$ cat src/rtl/multicycle_control_unit.sv
// Multicycle MIPS control unit: decodes IR, sequences FETCH/DECODE/EXEC/MEM/WB/HALT, drives datapath strobes.
// Optional: define CU_FAST_BRANCH_EN to resolve BEQ/BNE/J/JR in DECODE.
module multicycle_control_unit #(
    parameter int EXEC_CYCLES = 1,
    parameter int CNT_W       = 4
) (
    input  logic        CLK,
    input  logic        nRST,
    input  logic [31:0] instruction,
    input  logic        equal,
    input  logic        ihit,
    input  logic        dhit,
    output logic        iREN,
    output logic        dREN,
    output logic        dWEN,
    output logic        IRWr,
    output logic        PCWr,
    output logic        RegWr,
    output logic [1:0]  PCSrc,
    output logic [1:0]  ALUSrc,
    output logic [1:0]  mem_to_reg,
    output logic [1:0]  reg_dest,
    output logic [3:0]  alu_op,
    output logic        extend,
    output logic [4:0]  Rs,
    output logic [4:0]  Rt,
    output logic [4:0]  Rd,
    output logic [15:0] imm16,
    output logic [25:0] addr,
    output logic [2:0]  state,
    output logic        halt
);
    typedef enum logic [2:0] {
        S_FETCH = 3'd0, S_DECODE = 3'd1, S_EXEC = 3'd2,
        S_MEM = 3'd3, S_WB = 3'd4, S_HALT = 3'd5
    } state_t;

    typedef enum logic [3:0] {
        C_RALU, C_IALU, C_LW, C_SW, C_BEQ, C_BNE,
        C_J, C_JR, C_JAL, C_HALT, C_BAD
    } iclass_t;

    localparam logic [1:0] PC_NEXT = 2'd0, PC_BRANCH = 2'd1, PC_JUMP = 2'd2, PC_REG = 2'd3;
    localparam logic [3:0] ALU_SLL = 4'd0, ALU_SRL = 4'd1, ALU_ADD = 4'd2, ALU_SUB = 4'd3,
                           ALU_AND = 4'd4, ALU_OR = 4'd5, ALU_XOR = 4'd6, ALU_NOR = 4'd7,
                           ALU_SLT = 4'd8, ALU_SLTU = 4'd9;
    localparam logic [CNT_W-1:0] EXEC_LOAD = CNT_W'(EXEC_CYCLES - 1);

    state_t            state_q, state_d;
    logic [CNT_W-1:0]  cnt_q, cnt_d;
    iclass_t           cls_s;
    logic              redirect_s;
    logic [1:0]        redirect_src_s;
    logic              iren_s, dren_s, dwen_s, irwr_s, pcwr_s, regwr_s;
    logic [5:0]        opcode_s, funct_s;

    assign opcode_s = instruction[31:26];
    assign funct_s  = instruction[5:0];
    assign Rs       = instruction[25:21];
    assign Rt       = instruction[20:16];
    assign Rd       = instruction[15:11];
    assign imm16    = instruction[15:0];
    assign addr     = instruction[25:0];

    // Instruction decode: class, ALU control, extension and writeback selects
    always_comb begin
        cls_s      = C_BAD;
        alu_op     = ALU_ADD;
        ALUSrc     = 2'd0;
        extend     = 1'b1;
        reg_dest   = 2'd0;
        mem_to_reg = 2'd0;
        case (opcode_s)
            6'b000000: begin
                cls_s = C_RALU;
                case (funct_s)
                    6'b000000: alu_op = ALU_SLL;
                    6'b000010: alu_op = ALU_SRL;
                    6'b001000: cls_s  = C_JR;
                    6'b100000, 6'b100001: alu_op = ALU_ADD;
                    6'b100010, 6'b100011: alu_op = ALU_SUB;
                    6'b100100: alu_op = ALU_AND;
                    6'b100101: alu_op = ALU_OR;
                    6'b100110: alu_op = ALU_XOR;
                    6'b100111: alu_op = ALU_NOR;
                    6'b101010: alu_op = ALU_SLT;
                    6'b101011: alu_op = ALU_SLTU;
                    default:   cls_s  = C_BAD;
                endcase
            end
            6'b000010: cls_s = C_J;
            6'b000011: begin cls_s = C_JAL; reg_dest = 2'd2; mem_to_reg = 2'd2; end
            6'b000100: begin cls_s = C_BEQ; alu_op = ALU_SUB; end
            6'b000101: begin cls_s = C_BNE; alu_op = ALU_SUB; end
            6'b001000, 6'b001001: begin cls_s = C_IALU; ALUSrc = 2'd1; reg_dest = 2'd1; end
            6'b001010: begin cls_s = C_IALU; ALUSrc = 2'd1; reg_dest = 2'd1; alu_op = ALU_SLT; end
            6'b001011: begin cls_s = C_IALU; ALUSrc = 2'd1; reg_dest = 2'd1; alu_op = ALU_SLTU; end
            6'b001100: begin cls_s = C_IALU; ALUSrc = 2'd1; reg_dest = 2'd1; alu_op = ALU_AND; extend = 1'b0; end
            6'b001101: begin cls_s = C_IALU; ALUSrc = 2'd1; reg_dest = 2'd1; alu_op = ALU_OR;  extend = 1'b0; end
            6'b001110: begin cls_s = C_IALU; ALUSrc = 2'd1; reg_dest = 2'd1; alu_op = ALU_XOR; extend = 1'b0; end
            // LUI: the datapath presents imm16<<16 on ALUSrc=2 and ORs it with zero
            6'b001111: begin cls_s = C_IALU; ALUSrc = 2'd2; reg_dest = 2'd1; alu_op = ALU_OR;  extend = 1'b0; end
            6'b100011: begin cls_s = C_LW; ALUSrc = 2'd1; reg_dest = 2'd1; mem_to_reg = 2'd1; end
            6'b101011: begin cls_s = C_SW; ALUSrc = 2'd1; end
            6'b111111: cls_s = C_HALT;
            default:   cls_s = C_BAD;
        endcase
    end

    // PC redirect decision for control-flow instructions
    always_comb begin
        redirect_s     = 1'b0;
        redirect_src_s = PC_NEXT;
        case (cls_s)
            C_BEQ:        begin redirect_s = equal;  redirect_src_s = PC_BRANCH; end
            C_BNE:        begin redirect_s = !equal; redirect_src_s = PC_BRANCH; end
            C_J, C_JAL:   begin redirect_s = 1'b1;   redirect_src_s = PC_JUMP;   end
            C_JR:         begin redirect_s = 1'b1;   redirect_src_s = PC_REG;    end
            default:      begin redirect_s = 1'b0;   redirect_src_s = PC_NEXT;   end
        endcase
    end

    // State and EXEC counter registers
    always_ff @(posedge CLK or negedge nRST) begin
        if (!nRST) begin
            state_q <= S_FETCH;
            cnt_q   <= '0;
        end else begin
            state_q <= state_d;
            cnt_q   <= cnt_d;
        end
    end

    // Next-state and strobe logic
    always_comb begin
        state_d = state_q;
        cnt_d   = cnt_q;
        iren_s  = 1'b0;
        dren_s  = 1'b0;
        dwen_s  = 1'b0;
        irwr_s  = 1'b0;
        pcwr_s  = 1'b0;
        regwr_s = 1'b0;
        PCSrc   = PC_NEXT;
        case (state_q)
            S_FETCH: begin
                iren_s = 1'b1;
                if (ihit) begin
                    irwr_s  = 1'b1;
                    pcwr_s  = 1'b1;
                    state_d = S_DECODE;
                end else begin
                    state_d = S_FETCH;
                end
            end
            S_DECODE: begin
                if (cls_s == C_HALT) begin
                    state_d = S_HALT;
                end
`ifdef CU_FAST_BRANCH_EN
                else if (cls_s == C_BEQ || cls_s == C_BNE || cls_s == C_J || cls_s == C_JR) begin
                    pcwr_s  = redirect_s;
                    PCSrc   = redirect_src_s;
                    state_d = S_FETCH;
                end
`endif
                else begin
                    state_d = S_EXEC;
                    cnt_d   = EXEC_LOAD;
                end
            end
            S_EXEC: begin
                if (cnt_q == '0) begin
                    case (cls_s)
                        C_RALU, C_IALU: state_d = S_WB;
                        C_LW, C_SW:     state_d = S_MEM;
                        C_BEQ, C_BNE, C_J, C_JR: begin
                            pcwr_s  = redirect_s;
                            PCSrc   = redirect_src_s;
                            state_d = S_FETCH;
                        end
                        C_JAL: begin
                            pcwr_s  = 1'b1;
                            PCSrc   = PC_JUMP;
                            state_d = S_WB;
                        end
                        default: state_d = S_FETCH;
                    endcase
                end else begin
                    cnt_d = cnt_q - CNT_W'(1);
                end
            end
            S_MEM: begin
                if (cls_s == C_LW) begin
                    dren_s  = 1'b1;
                    state_d = dhit ? S_WB : S_MEM;
                end else if (cls_s == C_SW) begin
                    dwen_s  = 1'b1;
                    state_d = dhit ? S_FETCH : S_MEM;
                end else begin
                    state_d = S_FETCH;
                end
            end
            S_WB: begin
                regwr_s = 1'b1;
                state_d = S_FETCH;
            end
            S_HALT:  state_d = S_HALT;
            default: state_d = S_FETCH;
        endcase
    end

    // Strobes are forced low combinationally while reset is held
    assign iREN  = iren_s  & nRST;
    assign dREN  = dren_s  & nRST;
    assign dWEN  = dwen_s  & nRST;
    assign IRWr  = irwr_s  & nRST;
    assign PCWr  = pcwr_s  & nRST;
    assign RegWr = regwr_s & nRST;
    assign state = state_q;
    assign halt  = (state_q == S_HALT);
endmodule

$ cat config.mk
export PLATFORM = ihp-sg13g2
export DESIGN_NAME = multicycle_control_unit
export DESIGN_NICKNAME = d
export VERILOG_FILES = /design/src/rtl/multicycle_control_unit.sv
export SDC_FILE = /design/constraint.sdc
export NUM_CORES = 1
export LEC_CHECK = 0
export BUFFER_PORTS_ARGS = -buffer_cell sg13g2_buf_2
export CAP_MARGIN = 20
export CORE_ASPECT_RATIO = 0.9
export CORE_MARGIN = 18
export CORE_UTILIZATION = 39
export CTS_BUF_LIST = sg13g2_buf_16
export DETAILED_ROUTE_END_ITERATION = 16
export PLACE_DENSITY = 0.91
export SYNTH_ARGS = -nofsm -noshare
export SYNTH_HDL_FRONTEND = slang
export SYNTH_SLANG_ARGS = --single-unit
$ cat constraint.sdc
create_clock -name CLK -period 1.05 [get_ports CLK]
set_input_delay 0.0525 -clock CLK [delete_from_list [all_inputs] [get_ports CLK]]
set_output_delay 0.0525 -clock CLK [all_outputs]
set_load 0.01 [all_outputs]
# After elaboration in Yosys (flattened, before gate mapping)
# Index checks and enable logic that the tools add are counted.
# totals
regBits,7
latchBits,0
mem_bits_rw,0
rom_bits,0
inputBits,37
elab_cells,112
memories,0
# op_classes
addsub,1
multipliers,0
div,0
magnitude_cmp,0
n_eq_ne,44
shift,0
n_mux,37
bitwise_logic,6
reduce_logical,22
# op_table
cell,count
$eq A6 B6 Y1 const B,13
$pmux W4 S9,2
$eq A6 B4 Y1 const B,9
$pmux W4 S7,1
$eq A6 B2 Y1 const B,3
$reduce_or A9 Y1,2
$eq A4 B3 Y1 const B,4
$pmux W2 S2,4
$pmux W4 S2,2
$pmux W3 S5,1
$eq A6 B3 Y1 const B,2
$logic_not A6 Y1,2
$mux W1,12
$mux W3,4
$reduce_or A12 Y1,1
$reduce_or A2 Y1,6
$eq A4 B2 Y1 const B,2
$eq A4 B4 Y1 const B,2
$logic_not A4 Y1,2
$mux W2,4
$mux W4,2
$reduce_or A4 Y1,2
$reduce_or A8 Y1,1
$and A1 B1 Y1,6
other kinds (15),21

# Logic depth before layout (Yosys ltp)
# Gate-level depths: netlist (run 1).
# logic_depth
depth_word,11
depth_mapped,6

# Worst setup path after synthesis (run 1)
# No wires, ideal clock.
# synth_timing
path_type,flip-flop to output port
from,"register state_q[1], in the netlist state[1]"
to,output port PCWr
t_arrival_ns,0.886
t_required_ns,0.998
slack_ns,0.112
path_stages_with_launch,7
path_buffers,1
path_cell_list,dfrbpq_1 -> buf_4 -> nand2b_2 -> nor2_1 -> nand2_1 -> nor3_2 -> a21o_1
# synth_via
elab_chain_cells,3
# synth_lines
element,line_no,text
from (decl),49,"state_t state_q, state_d;"
from (signal assigned),129,state_q <= state_d;
$eq A3 B2 Y1 / $logic_not A3 Y1 (equally long branches),145,case (state_q)
$pmux W1 S2 (*),145,
$and A1 B1 Y1 (*),218,assign PCWr = pcwr_s & nRST;
to (decl),17,"output logic PCWr,"
# Every way passes the cells marked *; elsewhere a longest branch is shown, timed or not.

# Final worst setup path (run 1)
# layout_timing
from,register cnt_q[0]
to,output port PCWr
# layout_via
elab_chain_cells,4
# layout_lines
element,line_no,text
from (decl),50,"logic [CNT_W-1:0] cnt_q, cnt_d;"
from (signal assigned),130,cnt_q <= cnt_d;
$logic_not A4 Y1,173,if (cnt_q == '0) begin
$mux W1,173,
$pmux W1 S2,145,
$and A1 B1 Y1,218,
# No other way between the ends.

==> impl_metrics.csv, run 1 <==
group,metric,value,unit
worst_setup_path,rrSetupSlack,0.03,ns
die,dieWidth,108.3,um
grt,grt_pass1_wl,7228,um
synthesis,ys_ff_latch,7,
final_layout,layout-drive-gt1-share,38.27,%
timing,drv_fanout,0,
power,total_power,1.720,mW
drt,drtIter0Drc,55,
status,violations,"setup timing",
final_layout,antennaDiodeCount,0,
min_path,min-delay-start,"instruction[9]",
timing,worst_pin_slew,0.2864,ns
min_path,min_to,"addr[9]",
synthesis,synth.avg_cell_area,10.43,um^2
job,drv_cap,0,
place,dp_cells,182,
timing,rsz0062_at_grt,"true",
worst_setup_path,start_kind,"flip-flop",
worst_setup_path,crit_required,1.00,ns
die,die_h,101.1,um
timing,hold_ws,0.1050,ns
timing,fin_worst_skew,0.0007738,ns
timing,slew_headroom,88.58,%
final_layout,syn_to_final_growth,20.36,%
worst_setup_path,timing.reg2reg.worst_path_depth,7,
place,gp_congestion,0.4981,
die,initial_utilization,42.17,%
synthesis,syn-num-nets,213,
clock_network,cts_buffers,3,
final_layout,final.fill_count,287,
timing,min_period,1.083,ns
timing,finalSetupViolations,1,
die,pin_count,117,
place,dpl.hpwl,3796,um
grt,grtUsageTotal,5.646,%
synthesis,yosysUniqueCellTypes,34,
power,p_per_area,778.4,nW/um^2
clock_network,cts_sinks,7,
status,outcome,"finished with violations",
drt,drt_pre_antenna_iters,4,
synthesis,synth_cells,176,
timing,setup_ws,-0.03290,ns
drt,ant_nets,0,
worst_setup_path,endpoint_kind,"output pin",
clock_network,cts-root-buf,"buf_16",
clock_network,cts.clk_slew.worst_paths,0.02,ns
grt,grt_pass1_vias,1095,
final_layout,fin_nets,234,
timing,hold_viol,0,
drt,via_per_inst,5.985,
die,coreArea,4355,um^2
die,die_area,10950,um^2
die,row_count,16,
worst_setup_path,cp_max_fo,3,
grt,antenna_found_initial,0,
min_path,min_path_type,"in2out",
clock_network,cts_tree,"done",
synthesis,synth_warnings,1,
clock_network,cts_hold_buffers,0,
synthesis,syn_area,1836,um^2
place,preCtsSetupSlack,-0.01294,ns
place,io_buffers,51,
min_path,min_path_cells,0,
synthesis,yosysSeqAreaShare,18.68,%
worst_setup_path,r2r-start,"cnt_q[0]",
timing,drv_slew,0,
clock_network,clk_path_buf_depth,2,
grt,grt_max_degree,9,
die,tap_cells,0,
synthesis,synth_ff_type,"dfrbpq_1",
drt,routedWlPerCell,23.84,um
power,peakVddDrop,0.004724,V
drt,drc_errors,0,
drt,vias,1173,
grt,gr-total-overflow,0,
drt,wl,4672,um
timing,fin_crit_sh,103.1,%
clock_network,clkLatencyLatePin,0.12,ns
final_layout,instances_no_fill,196,
clock_network,htreeDepth,1,
worst_setup_path,path_class,"reg2out",
timing,fmaxAchievable,923.4,MHz
worst_setup_path,worstPathArrival,1.03,ns
worst_setup_path,regToRegEndpoint,"cnt_q[1]",
power,power_leakage,143.1,nW
[kinds of logic after synthesis]
family / after synthesis / synth area share, %
AOI/OAI and AO/OA: 24 / 13.63
xor gates and xnor gates: 1 / 0.7906
DFF: 7 / 18.68
and+or+nand+nor: 72 / 37.75
buffers and inverters: 71 / 28.16
muxes: 1 / 0.9882
[state kept, by name, indices dropped and copies added (netlist names)]
signal	count
cnt_q	4
state	3
[repair_timing]
item	4_1_cts	5_1_grt
hold endpoints to repair	0	0
setup endpoints to repair	3	6
resized for setup	2	8
pin swaps	1	6
setup buffers	1	9
[final cells by class]
cell class	instances	area [um^2]	share of cell area (%)
Sequential cell	7	350.2	15.85
Clock buffer	3	136.1	6.158
Inverter	9	50.80	2.299
Timing Repair Buffer	78	662.3	29.97
Multi-Input combinational cell	98	1005	45.48
Clock inverter	1	5.443	0.2463
[layout by cell type (no fill, tap or decap)]
| cell type | synthesis | routed |
|---|---|---|
| buf_2 | 1 | 53 |
| buf_1 | 59 | 25 |
| nor2_1 | 14 | 13 |
| nand2_1 | 12 | 12 |
| inv_1 | 8 | 9 |
| o21ai_1 | 8 | 8 |
| nand3_1 | 7 | 7 |
| nor4_1 | 7 | 6 |
| nor3_1 | 6 | 6 |
| a21oi_1 | 7 | 5 |
| nand2b_1 | 5 | 5 |
| dfrbpq_2 | 0 | 4 |
| nor2_2 | 2 | 3 |
| nand3b_1 | 3 | 3 |
| a21oi_2 | 1 | 3 |
| a22oi_1 | 3 | 3 |
| a21o_1 | 3 | 3 |
| buf_16 | 0 | 3 |
| dfrbpq_1 | 7 | 3 |
| nor4_2 | 1 | 2 |
| nand4_1 | 2 | 2 |
| a221oi_1 | 2 | 2 |
| nor3_2 | 2 | 2 |
| nor2b_1 | 3 | 2 |
| inv_2 | 1 | 1 |
| or4_1 | 1 | 1 |
| or4_2 | 1 | 1 |
| nand2b_2 | 1 | 1 |
| nand2_2 | 1 | 1 |
| or2_1 | 1 | 1 |
| and2_1 | 1 | 1 |
| xor2_1 | 1 | 1 |
| nor2b_2 | 0 | 1 |
| and4_1 | 1 | 1 |
| or3_1 | 1 | 1 |
| mux2_1 | 1 | 1 |
[routing by layer]
metal / vias up / wire length (um) / share of wire [%] / track usage, %
Metal1: 590 / - / - / -
Metal2: 548 / 2547 / 55 / 15.16
Metal3: 35 / 1949 / 42 / 8.267
Metal4: 0 / 175 / 3.7 / 0.08613
Metal5: - / 0 / 0 / 0
[power breakdown]
group          internal, mW  switching [mW]  total (mW)
logic                 0.291           0.363       0.654
registers             0.488          0.0582       0.546
clock network         0.417           0.103       0.520
[stage by stage]
stage	TNS, ns	util [%]	area [um^2]
after floorplan	0	-	1836
after global placement	0	44.96	1958
after detailed placement	-0.01294	44.96	1958
after CTS	0	48.71	2121
after global routing	-0.2835	50.75	2210
final	-0.03290	50.75	2210
[worst max path at each step]
| stage | startpoint | slack, ns | depth (start not counted) | end |
|---|---|---|---|---|
| 2_1_floorplan | state[1] | 0.11 | 6 | PCWr |
| 3_3_place_gp | cnt_q[1] | 0.08 | 6 | cnt_q[1] |
| 3_5_place_dp | cnt_q[1] | -0.01 | 6 | cnt_q[1] |
| 4_1_cts | cnt_q[1] | 0.0004 | 5 | PCWr |
| 5_1_grt | cnt_q[0] | -0.12 | 5 | PCWr |
| 6_report | cnt_q[0] | -0.03 | 6 | PCWr |
[critical path, stage by stage, from the launching register on]
cell and delay [ns]:
dfrbpq_2 0.18, nor4_2 0.20, buf_1 0.12, nand2_1 0.08, nor3_2 0.12, a21o_1 0.12
buf_2 0.08
[synth_stat cells, types with 2 or more instances]
| cell | instances | area (um^2) |
|---|---|---|
| nand2b_1 | 5 | 45.36 |
| nor2_2 | 2 | 21.77 |
| buf_1 | 59 | 428.2 |
| o21ai_1 | 8 | 72.58 |
| nand3b_1 | 3 | 38.10 |
| inv_1 | 8 | 43.55 |
| a22oi_1 | 3 | 32.55 |
| nand4_1 | 2 | 21.77 |
| nor2_1 | 14 | 101.6 |
| nor3_1 | 6 | 54.43 |
| dfrbpq_1 | 7 | 342.9 |
| nand2_1 | 12 | 87.09 |
| buf_4 | 2 | 29.03 |
| nor2b_1 | 3 | 27.22 |
| a221oi_1 | 2 | 29.03 |
| a21oi_1 | 7 | 63.50 |
| a21o_1 | 3 | 38.10 |
| nor3_2 | 2 | 32.66 |
| nor4_1 | 7 | 76.20 |
| nand3_1 | 7 | 63.50 |
Note: power is estimated with default switching activity, not from simulation.
==> run 2, diff against run 1 <==
--- a/config.mk
+++ b/config.mk
@@ -5,7 +5,7 @@
 export SDC_FILE = /design/constraint.sdc
 export NUM_CORES = 1
 export LEC_CHECK = 0
-export BUFFER_PORTS_ARGS = -buffer_cell sg13g2_buf_2
+export BUFFER_PORTS_ARGS = -buffer_cell sg13g2_buf_4
 export CAP_MARGIN = 20
 export CORE_ASPECT_RATIO = 0.9
 export CORE_MARGIN = 18
@@ -13,6 +13,7 @@
 export CTS_BUF_LIST = sg13g2_buf_16
 export DETAILED_ROUTE_END_ITERATION = 16
 export PLACE_DENSITY = 0.91
+export SLEW_MARGIN = 20
 export SYNTH_ARGS = -nofsm -noshare
 export SYNTH_HDL_FRONTEND = slang
 export SYNTH_SLANG_ARGS = --single-unit
==> impl_metrics.csv, run 2 (synthesis results as in run 1) <==
group,metric,value,unit
worst_setup_path,crit_slowest_cell,"dfrbpq_2",
drt,vias,1121,
die,die_area,10950,um^2
worst_setup_path,crit_path_start,"cnt_q[1]",
drt,ant_nets,0,
power,p_switching,0.5264,mW
power,power_leakage,134.4,nW
worst_setup_path,rrSetupSlack,0.01,ns
worst_setup_path,path_delay_family,"buffers and inverters",
power,p_int,1.243,mW
die,tap_cells,0,
worst_setup_path,timing.reg2reg.worst_path_depth,8,
timing,worst_pin_slew,0.2075,ns
power,combPwrFrac,38.6,%
timing,hold_ws,0.1050,ns
worst_setup_path,r2r-start,"cnt_q[1]",
final_layout,final_common_cell,"buf_4",
final_layout,largest_reg_flops,4,
die,die_h,101.1,um
grt,antenna_found_initial,0,
drt,wl_metal2,2777,um
drt,drt_pre_antenna_iters,4,
drt,routedWlPerCell,25.48,um
die,coreArea,4355,um^2
clock_network,cts_tree,"done",
timing,drv_fanout,0,
place,placed_area,2212,um^2
die,pin_count,117,
die,row_count,16,
status,outcome,"complete, no violations",
drt,metal4_length,61,um
final_layout,utilization,56.67,%
place,io_buffers,51,
worst_setup_path,crit_buf_inv,4,
power,p_seq_share,32.1,%
worst_setup_path,cp.depth,8,
clock_network,clk_path_buf_depth,2,
drt,via_per_inst,5.869,
worst_setup_path,path_class,"reg2reg",
grt,grt_max_degree,9,
power,power.share.switching,29.74,%
timing,min_period,1.036,ns
clock_network,cts_sinks,7,
final_layout,syn_to_final_growth,34.39,%
die,dieWidth,108.3,um
power,p_per_area,717.2,nW/um^2
timing,fmaxAchievable,965.0,MHz
final_layout,regMostFlops,"cnt_q",
worst_setup_path,endpoint_kind,"flip-flop",
grt,grt_pass1_wl,7394,um
timing,finalSetupViolations,0,
worst_setup_path,slowest_delay,0.18,ns
final_layout,fin_area,2468,um^2
worst_setup_path,cp_cell_sequence,"nor4_2 > buf_2 > buf_1 > nor3_2 > a21oi_2 > buf_1 > buf_1 > nand2_1",
worst_setup_path,worstPathArrival,1.03,ns
place,gp_congestion,0.4944,
timing,finalSetupTns,0,ns
clock_network,cts-root-buf,"buf_16",
final_layout,instances_no_fill,191,
final_layout,final.fill_count,266,
clock_network,htreeDepth,1,
grt,gr-total-overflow,0,
clock_network,cts.clk_slew.worst_paths,0.02,ns
job,drv_cap,0,
timing,fin_crit_sh,98.70,%
drt,drc_errors,0,
worst_setup_path,start_kind,"flip-flop",
drt,drtIter0Drc,78,
timing,slew_headroom,91.72,%
timing,hold_viol,0,
timing,rsz0062_at_grt,"true",
worst_setup_path,crit_required,1.05,ns
die,initial_utilization,42.17,%
drt,wl_metal3,2026,um
grt,grtUsageTotal,5.793,%
clock_network,clkLatencyLatePin,0.12,ns
final_layout,antennaDiodeCount,0,
final_layout,layout_common_cells,"buf_4, buf_1, nor2_1",
worst_setup_path,cpMostUsedCell,"buf_1",
min_path,min_path_cells,0,
place,dp_cells,179,
timing,fin_worst_skew,0.0004471,ns
final_layout,fin_nets,229,
clock_network,cts_buffers,3,
min_path,min-delay-start,"instruction[9]",
min_path,min_path_type,"in2out",
timing,drv_slew,0,
drt,wl,4866,um
worst_setup_path,cp_max_fo,5,
power,peakVddDrop,0.004678,V
final_layout,layout-drive-gt1-share,40.31,%
place,dpl.hpwl,3983,um
power,clkPwrFrac,29.3,%
grt,grt_pass1_vias,1123,
## run 2: power by group through the flow
stage	registers [mW]	clock network, mW	logic, mW
after floorplan	0.518	0	0.408
after global placement	0.535	0	0.569
after detailed placement	0.542	0	0.584
after CTS	0.544	0.524	0.618
after global routing	0.574	0.537	0.758
final	0.567	0.519	0.683
## run 2: final cells by class
type | instances | area (um^2) | area share (%)
timing repair buffer | 73 | 903.6 | 36.62
clock buffer | 3 | 136.1 | 5.515
inverter | 9 | 50.80 | 2.059
clock inverter | 1 | 5.443 | 0.2206
multi-input combinational | 98 | 1018 | 41.25
sequential | 7 | 353.8 | 14.34
## run 2: worst register-to-register path, stage by stage (launching register included)
cell and delay (ns):
dfrbpq_2 0.18, nor4_2 0.13, buf_2 0.11, buf_1 0.09, nor3_2 0.07, a21oi_2 0.12, buf_1 0.10, buf_1 0.07
nand2_1 0.05
## run 2: through the flow
stage               power, mW  worst slack (ns)
floorplan              0.9259            0.1116
global placement        1.104           0.08428
detailed placement      1.125           0.04438
CTS                     1.685          0.001584
global route            1.869          -0.05022
finish                  1.770           0.01369
## run 2: layer usage
layer | global-route usage (%) | share of wire, %
Metal5 | 0 | 0
Metal4 | 0.08613 | 1.3
Metal3 | 9.004 | 42
Metal2 | 14.86 | 57
## run 2: what timing repair did
action	CTS	global route
hold buffers	0	0
setup buffers	3	5
setup endpoints to repair	2	9
pin swaps	3	4
cloned	0	0
gates resized for setup	3	10
## run 2: path summary, 6_finish.rpt
kind                            end
setup / recovery           state[1]
hold / removal              addr[9]
setup reg to reg           state[1]
hold reg to reg            cnt_q[3]
max in group asynchronous  cnt_q[0]
min in group asynchronous  state[1]
==> run 3, diff against run 2 <==
--- a/config.mk
+++ b/config.mk
@@ -12,7 +12,7 @@
 export CORE_UTILIZATION = 39
 export CTS_BUF_LIST = sg13g2_buf_16
 export DETAILED_ROUTE_END_ITERATION = 16
-export PLACE_DENSITY = 0.91
+export PLACE_DENSITY = 0.82
 export SLEW_MARGIN = 20
 export SYNTH_ARGS = -nofsm -noshare
 export SYNTH_HDL_FRONTEND = slang
==> impl_metrics.csv, run 3 (synthesis results as in run 1) <==
group,metric,value,unit
status,outcome,"complete, no violations",
final_layout,layout-drive-gt1-share,38.83,%
timing,min_period,1.036,ns
place,dpl.hpwl,4037,um
timing,fin_crit_sh,98.69,%
drt,wl_metal2,2655,um
power,peakVddDrop,0.005099,V
clock_network,htreeDepth,1,
clock_network,cts.clk_slew.worst_paths,0.02,ns
place,dp_cells,182,
drt,wl,4717,um
worst_setup_path,start_kind,"flip-flop",
final_layout,utilization,56.00,%
final_layout,antennaDiodeCount,0,
drt,routed.top_layer,"Metal4",
worst_setup_path,path_class,"reg2out",
timing,hold_ws,0.1050,ns
job,drv_cap,0,
place,gp_congestion,0.4993,
clock_network,clkLatencyLatePin,0.12,ns
place,io_buffers,51,
grt,antenna_found_initial,0,
clock_network,cts_hold_buffers,0,
final_layout,fin_nets,226,
grt,grt_max_degree,9,
place,placed_area,2234,um^2
drt,routedWlPerCell,25.09,um
timing,finalSetupViolations,0,
power,power_leakage,138.5,nW
final_layout,regMostFlops,"cnt_q",
worst_setup_path,cp_cell_sequence,"nand2b_2 > nor2_2 > nand4_1 > o21ai_1 > a21o_1 > buf_4",
clock_network,cts_buffers,3,
drt,drc_errors,0,
worst_setup_path,crit_slowest_cell,"dfrbpq_1",
timing,rsz0062_at_grt,"true",
power,p_per_area,694.5,nW/um^2
worst_setup_path,crit_buf_inv,1,
worst_setup_path,rrSetupSlack,0.08,ns
drt,drt_pre_antenna_iters,4,
drt,wl_metal3,1944,um
timing,finalSetupTns,0,ns
worst_setup_path,cp_max_fo,4,
die,tap_cells,0,
die,row_count,16,
timing,slew_headroom,91.93,%
final_layout,syn_to_final_growth,32.81,%
die,dieWidth,108.3,um
timing,fin_worst_skew,0.0006956,ns
worst_setup_path,worstPathArrival,0.98,ns
final_layout,fin_area,2439,um^2
die,coreArea,4355,um^2
grt,grtUsageTotal,5.858,%
drt,via_per_inst,5.904,
place,preCtsSetupSlack,0.005852,ns
timing,fmaxAchievable,965.0,MHz
power,total_power,1.694,mW
min_path,min_path_type,"in2out",
grt,gr-total-overflow,0,
grt,grt_pass1_wl,7531,um
timing,hold_viol,0,
die,die_h,101.1,um
worst_setup_path,endpoint_kind,"output pin",
worst_setup_path,slowest_delay,0.18,ns
clock_network,cts_sinks,7,
timing,drv_slew,0,
final_layout,instances_no_fill,188,
die,die_area,10950,um^2
worst_setup_path,crit_required,1.00,ns
die,pin_count,117,
clock_network,cts_tree,"done",
timing,drv_fanout,0,
clock_network,clk_path_buf_depth,2,
final_layout,final.fill_count,264,
final_layout,final_common_cell,"buf_4",
worst_setup_path,path_delay_family,"simple AND/OR/NAND/NOR gates",
drt,vias,1110,
clock_network,cts-root-buf,"buf_16",
final_layout,layout_common_cells,"buf_4, buf_1, nor2_1",
drt,metal4_length,118,um
timing,setup_ws,0.01375,ns
drt,ant_nets,0,
timing,worst_pin_slew,0.2024,ns
grt,grt_pass1_vias,1150,
final_layout,largest_reg_flops,4,
die,initial_utilization,42.17,%
drt,drtIter0Drc,60,
-- run 3: changes by cell type in the layout (fill, tap and decap cells not counted), sizes merged --
cell | previous run | this run
buf | 76 | 73
-- run 3: repair_timing --
action                                  4_1_cts  5_1_grt
setup buffers                                 1        1
endpoints found under the setup margin        3        9
pin swaps                                     1        7
resized for setup                             2        7
cloned                                        0        0
endpoints found under the hold margin         0        0
-- run 3: per-layer routing --
layer   GRT usage, %  vias to the layer above
Metal1             -                      568
Metal3         8.555                       36
Metal2         15.68                      506
Metal4        0.1723                        0
Metal5             0                        -
-- run 3: cell type report --
cell class	instances	area [um^2]	area share [%]
multi-input cells	98	1018	41.74
repair buffers	70	878.2	36.01
flip-flops and latches	7	350.2	14.36
clock buffers	3	136.1	5.580
inverters	9	50.80	2.083
clock inverters	1	5.443	0.2232
-- run 3: final timing paths --
kind,from,endpoint,cells past startpoint
min reg2reg,cnt_q[3],cnt_q[3],1
max in group asynchronous,nRST,cnt_q[3],2
min in group asynchronous,nRST,state[1],2
max reg2reg,state[2],cnt_q[2],6
min,instruction[18],addr[18],0
max,state[2],PCWr,6
-- run 3: power by group --
group          internal [mW]  total, mW  switching [mW]
clock network          0.417      0.516          0.0984
logic                  0.298      0.636           0.338
registers              0.488      0.542          0.0538
